File: config.mk
export PLATFORM = ihp-sg13g2
export DESIGN_NAME = full_adder_core
export DESIGN_NICKNAME = d
export VERILOG_FILES = /design/src/rtl/full_adder_core.sv
export SDC_FILE = /design/constraint.sdc
export NUM_CORES = 1
export LEC_CHECK = 0
export BUFFER_PORTS_ARGS = -buffer_cell sg13g2_buf_4
export CORE_AREA = 20 20 83 86
export DETAILED_ROUTE_END_ITERATION = 10
export DIE_AREA = 0 0 103 106
export PLACE_DENSITY_LB_ADDON = 0.25
export SYNTH_ARGS = -nofsm -noshare
export SYNTH_HDL_FRONTEND = slang
export SYNTH_SLANG_ARGS = --single-unit
export TNS_END_PERCENT = 5
File: constraint.sdc
create_clock -name clk -period 0.8 [get_ports clk]
set_input_delay 0.08 -clock clk [delete_from_list [all_inputs] [get_ports clk]]
set_output_delay 0.08 -clock clk [all_outputs]
set_load 0.005 [all_outputs]
File: src/rtl/full_adder_core.sv
`default_nettype none
// ============================================================================
// Module   : full_adder_core
// Purpose  : Width-parameterisable ripple-carry full adder with a combinational
//            result and a one-cycle registered copy qualified by out_valid.
// Revision : 1.0 - initial release
// ============================================================================
module full_adder_core #(
    parameter int WIDTH = 1
) (
    input  logic             clk,
    input  logic             rst,
    input  logic [WIDTH-1:0] a,
    input  logic [WIDTH-1:0] b,
    input  logic             cin,
    input  logic             in_valid,
    output logic [WIDTH-1:0] sum,
    output logic             cout,
    output logic [WIDTH-1:0] sum_q,
    output logic             cout_q,
    output logic             out_valid
);

    logic [WIDTH:0]   carry;
    logic [WIDTH-1:0] sum_d;
    logic             cout_d;
    logic             valid_d;
    logic             valid_q;

    // Ripple chain evaluated inside one process so the carry vector never
    // looks like a combinational loop between separate drivers.
    always_comb begin
        carry    = '0;
        sum      = '0;
        carry[0] = cin;
        for (int i = 0; i < WIDTH; i++) begin
            sum[i]       = a[i] ^ b[i] ^ carry[i];
            carry[i+1]   = (a[i] & b[i]) | (carry[i] & (a[i] ^ b[i]));
        end
        cout = carry[WIDTH];
    end

    always_comb begin
        sum_d   = sum_q;
        cout_d  = cout_q;
        valid_d = in_valid;
        if (in_valid) begin
            sum_d  = sum;
            cout_d = cout;
        end
    end

    always_ff @(posedge clk or posedge rst) begin
        if (rst) begin
            sum_q   <= '0;
            cout_q  <= 1'b0;
            valid_q <= 1'b0;
        end else begin
            sum_q   <= sum_d;
            cout_q  <= cout_d;
            valid_q <= valid_d;
        end
    end

    assign out_valid = valid_q;

endmodule
`default_nettype wire

==> flow_summary.yaml, run 1 <==
timing:
  final_max_slew_viol_count: 0
  timing.slew.headroom_pct: 95.3
  worst_pin_slew_ps: 117
  final.setup_skew_ps: 0
  final_hold_viol_count: 0
  tns_ps: 0
  fin_crit_ps: 577
  rsz0062_at_grt: "no"
  timing.hold.ws_ps: 42.4
  drv_fanout: 0
  setup_violations: 0
  fmax_ghz: 1.73
  finalCritPeriodShare_pct: 72.1
worst_setup_path:
  rr_endpoint: "sum_q"
  crit_chain: "buf_4 -> xnor2_1 -> xnor2_1 -> buf_4"
  critPathKind: "input port to output port"
  cp-end-kind: "output port"
  reg2reg_slack_ps: 390
  arrival_ps: 500
  start_kind: "input port"
  crit_path_max_incr_delay_ps: 130
  cp.required_ps: 720
  ff2ff_path_depth: 1
  reg2reg_from: "sum_q"
  cp_slowest_cell: "xnor2_1"
  cp_max_fo: 3
detailed_routing:
  ant_nets: 0
  finalWirelength_um: 709
  route.metal3.wl_um: 583
  first_pass_iters: 2
  wl_per_cell_um: 28.4
  viasPerCell: 4.96
  vias: 124
  drc_errors: 0
  wl_metal2_um: 125
  dr.first_iter.drc_count: 2
  metal4_length_um: 0
clock_tree:
  clk_path_buf_depth: 2
  cts_hold_buf: 0
  clock-root-buffer: "buf_2"
  cts_resized: 0
  postCtsSetupRepairBufs: 0
  clk_latency_ps: 130
  clk_pin_slew_ps: 30
  cts_buffers: 3
  htreeDepth: 1
  clkSinkCount: 3
  cts_tree: "built"
hold_path:
  worstHoldPathCells: 1
  worstHoldStart: "in_valid"
  hold_end: "out_valid"
  hold_class: "input port to flop"
placed_design:
  io_buffers: 10
  place.gp.congestion: 0.502
synthesis:
  synthCells: 11
  yosysMostFrequentCell: "dfrbpq_1"
  syn_avg_cell_area_um2: 21.9
  synthDistinctLibCells: 6
  synthFlopType: "dfrbpq_1"
  yosys-top-cells-area: "dfrbpq_1 (61%), mux2_1 (15%), xnor2_1 (12%)"
  synth_top_area_share_pct: 60.9
  yosysSeqAreaShare_pct: 60.9
  syn-cell-area_um2: 241
  synth_largest_area_cell: "dfrbpq_1"
  synth_seq_cells: 3
  synthTopCellsByCount: "dfrbpq_1 (3), mux2_1 (2), nor2_1 (2), xnor2_1 (2)"
  synth_nets: 17
  yosys_warnings: 1
final_layout:
  drive_above_1_share_pct: 52.0
  diodes: 0
  area_growth_pct: 73.7
  fillers: 296
  nets: 32
die:
  start_util_pct: 6.39
  tap_cells: 0
  io-pin-count: 11
  fp-row-count: 16
  die_h_um: 106
  die_w_um: 103
  die_area_um2: 10900
  core_area_um2: 3770
power:
  ir_worst_vdd_mv: 1.09
  power.leakage_nw: 210
  power_density_nw_per_um2: 1030
global_routing:
  grtUsageTotal_pct: 1.16
  grt_first_pass_wirelength_mm: 1.12
  antenna_found_initial: 0
  grt-ovfl-total: 0
  grt_max_degree: 4
  first_global_vias: 148
job:
  cap_violations: 0
run_status:
  run_status: "complete, no violations"
[through the flow]
stage                     worst slack, ps  utilization [%]  cells  power [mW]  instance area [µm²]
after floorplan                       286                -     11       0.250                  241
after global placement                188             10.2     21       0.309                  386
final                                 223             11.1     25       0.430                  419
after CTS                             213             11.1     25       0.435                  419
after global routing                  180             11.1     25       0.455                  419
after detailed placement              191             10.2     21       0.308                  386
[cell type report]
type	count	area [µm²]	share of cell area (%)
flip-flops and latches	3	147	35.1
repair buffers	10	145	34.6
multi-input cells	7	88.9	21.2
clock buffers	3	27.2	6.49
clock inverters	1	5.44	1.30
inverters	1	5.44	1.30
[power by group]
group,total [mW],internal [mW],switching [mW]
Clock,0.125,0.0768,0.0476
Sequential,0.228,0.222,0.00647
Combinational,0.0770,0.0525,0.0245
[kinds of logic after synthesis]
logic type,after synthesis,synth area share [%]
simple gates,2,6.02
flops,3,60.9
compound gates,1,3.76
xor+xnor,2,12.0
buf+inv,1,2.26
mux,2,15.0
[worst max path at each step]
stage / from / end / slack, ps / cells past startpoint
detailed placement: b / sum_q / 190 / 4
CTS: b / sum / 210 / 4
finish: b / sum / 220 / 4
global placement: b / sum_q / 190 / 4
global route: b / sum / 180 / 4
floorplan: cin / sum_q / 290 / 3
[cell usage in the layout, fill, tap and decap left out]
cell,count
dfrbpq_1,3
mux2_1,2
a21oi_1,1
xnor2_1,2
buf_2,3
inv_1,2
buf_4,10
nor2_1,2
[registers in the layout, summed over array words and instances (netlist names)]
signal	count
sum_q	1
out_valid	1
cout_q	1
[critical path: cells and delay by family]
kind / cells / cell delay (ps)
xor gates and xnor gates: 2 / 220
buffers and inverters: 2 / 200
[per-layer routing]
layer,global-route usage (%),up-vias,share of wire [%]
Metal1,-,65,-
Metal5,0,-,0
Metal2,1.47,59,18
Metal3,2.90,0,82
Metal4,0,0,0
Power figures use the tool's default switching activity.
==> inputs of run 2 (changes only) <==
ABC_AREA = 1   (was not set)
==> flow_summary.yaml, run 2 <==
run_status:
  run_status: "complete, no violations"
placed_design:
  placed_area_um2: 445
  dp_slack_ps: 228
  io_buffers: 10
  place_inst: 31
  place.gp.congestion: 0.473
die:
  fp-row-count: 16
  io-pin-count: 11
  die_w_um: 103
  die_h_um: 106
  tap_cells: 0
  die_area_um2: 10900
  core_area_um2: 3770
  start_util_pct: 7.93
clock_tree:
  clk_pin_slew_ps: 30
  clk_latency_ps: 130
  clk_path_buf_depth: 2
  cts_tree: "built"
  cts_resized: 0
  htreeDepth: 1
  clock-root-buffer: "buf_2"
  cts_buffers: 3
  cts_hold_buf: 0
  postCtsSetupRepairBufs: 0
  clkSinkCount: 3
job:
  cap_violations: 0
detailed_routing:
  dr.first_iter.drc_count: 4
  route.metal3.wl_um: 367
  first_pass_iters: 2
  finalWirelength_um: 749
  viasPerCell: 4.63
  wl_metal2_um: 381
  ant_nets: 0
  wl_per_cell_um: 21.4
  drc_errors: 0
  metal4_length_um: 0
  vias: 162
global_routing:
  grt_first_pass_wirelength_mm: 1.20
  first_global_vias: 196
  antenna_found_initial: 0
  grt_max_degree: 6
  grtUsageTotal_pct: 1.19
  grt-ovfl-total: 0
final_layout:
  fillers: 294
  drive_above_1_share_pct: 51.4
  nets: 42
  multi_input_area_um2: 120
  regArea_um2: 147
  final_cell_mix: "buf_4 (10), inv_1 (5)"
  instances_no_fill: 35
  diodes: 0
  layout_commonest_cell: "buf_4"
  area_growth_pct: 59.4
  final_cell_area_um2: 477
timing:
  final_hold_viol_count: 0
  fmax_ghz: 1.76
  worst_pin_slew_ps: 116
  tns_ps: 0
  setup_slack_ps: 232
  finalCritPeriodShare_pct: 71.1
  final_max_slew_viol_count: 0
  final.setup_skew_ps: 0
  drv_fanout: 0
  timing.hold.ws_ps: 48.7
  rsz0062_at_grt: "no"
  setup_violations: 0
  timing.slew.headroom_pct: 95.4
  fin_crit_ps: 568
synthesis:
  yosysSeqAreaShare_pct: 49.1
  yosys-top-cells-area: "dfrbpq_1 (49%), nand2_2 (11%), inv_1 (7.3%)"
  synthCells: 21
  yosys_warnings: 1
  syn_avg_cell_area_um2: 14.3
  synthDistinctLibCells: 10
  synth_seq_cells: 3
  syn-cell-area_um2: 299
  synth_nets: 27
  synth_largest_area_cell: "dfrbpq_1"
  synthTopCellsByCount: "inv_1 (4), dfrbpq_1 (3), nand2_1 (3), nand2_2 (3)"
  synthFlopType: "dfrbpq_1"
  synth_top_area_share_pct: 49.1
  yosysMostFrequentCell: "inv_1"
worst_setup_path:
  critPathKind: "input port to output port"
  start_kind: "input port"
  cp_max_fo: 3
  cp-end-kind: "output port"
  arrival_ps: 490
  cp.required_ps: 720
hold_path:
  hold_class: "input port to flop"
power:
  ir_worst_vdd_mv: 7.58
  power.leakage_nw: 206
  power_density_nw_per_um2: 864
[run 2: per-layer routing]
| metal | share of wire [%] | up-vias | global-route usage [%] |
|---|---|---|---|
| Metal4 | 0 | 0 | 0 |
| Metal3 | 49 | 0 | 2.21 |
| Metal5 | 0 | - | 0 |
| Metal2 | 51 | 69 | 2.62 |
| Metal1 | - | 93 | - |
[run 2: cell type report]
cell class / instances / area share (%)
Sequential cell: 3 / 30.8
Timing Repair Buffer: 10 / 30.4
Multi-Input combinational cell: 13 / 25.1
Inverter: 5 / 6.84
Clock buffer: 3 / 5.70
Clock inverter: 1 / 1.14
[run 2: path summary, 6_finish.rpt]
kind | startpoint | to | slack (ps) | cells past startpoint
setup / recovery | b | sum | 230 | 7
hold / removal | in_valid | out_valid | 50 | 1
setup reg to reg | cout_q | cout_q | 390 | 2
hold reg to reg | cout_q | cout_q | 290 | 2
max in group asynchronous | rst | cout_q | 590 | 2
min in group asynchronous | rst | sum_q | 190 | 2
[run 2: critical path, stage by stage]
cell and delay, ps:
buf_4 80, inv_1 40, nand2_2 40, nand2_1 60, nand2_2 40, and2_1 80, buf_4 80
[run 2: kinds of logic (layout without fill, tap and decap cells)]
logic type	Yosys count	in the layout	synth area share, %
AND/OR/NAND/NOR	11	11	33.9
buffers and inverters	5	19	10.9
flip-flops	3	3	49.1
AO/OA/AOI/OAI	2	2	6.06
[run 2: metrics by stage]
stage / utilization (%) / total power [mW]
6_report: 12.6 / 0.412
5_1_grt: 12.6 / 0.442
4_1_cts: 12.6 / 0.421
3_5_place_dp: 11.8 / 0.294
3_3_place_gp: 11.8 / 0.294
2_1_floorplan: - / 0.243
[run 2: power by group]
group          switching, mW  internal (mW)  total, mW
Sequential           0.00387          0.215      0.219
Clock                 0.0466         0.0767      0.124
Combinational         0.0273         0.0426     0.0699
Total                 0.0777          0.334      0.412
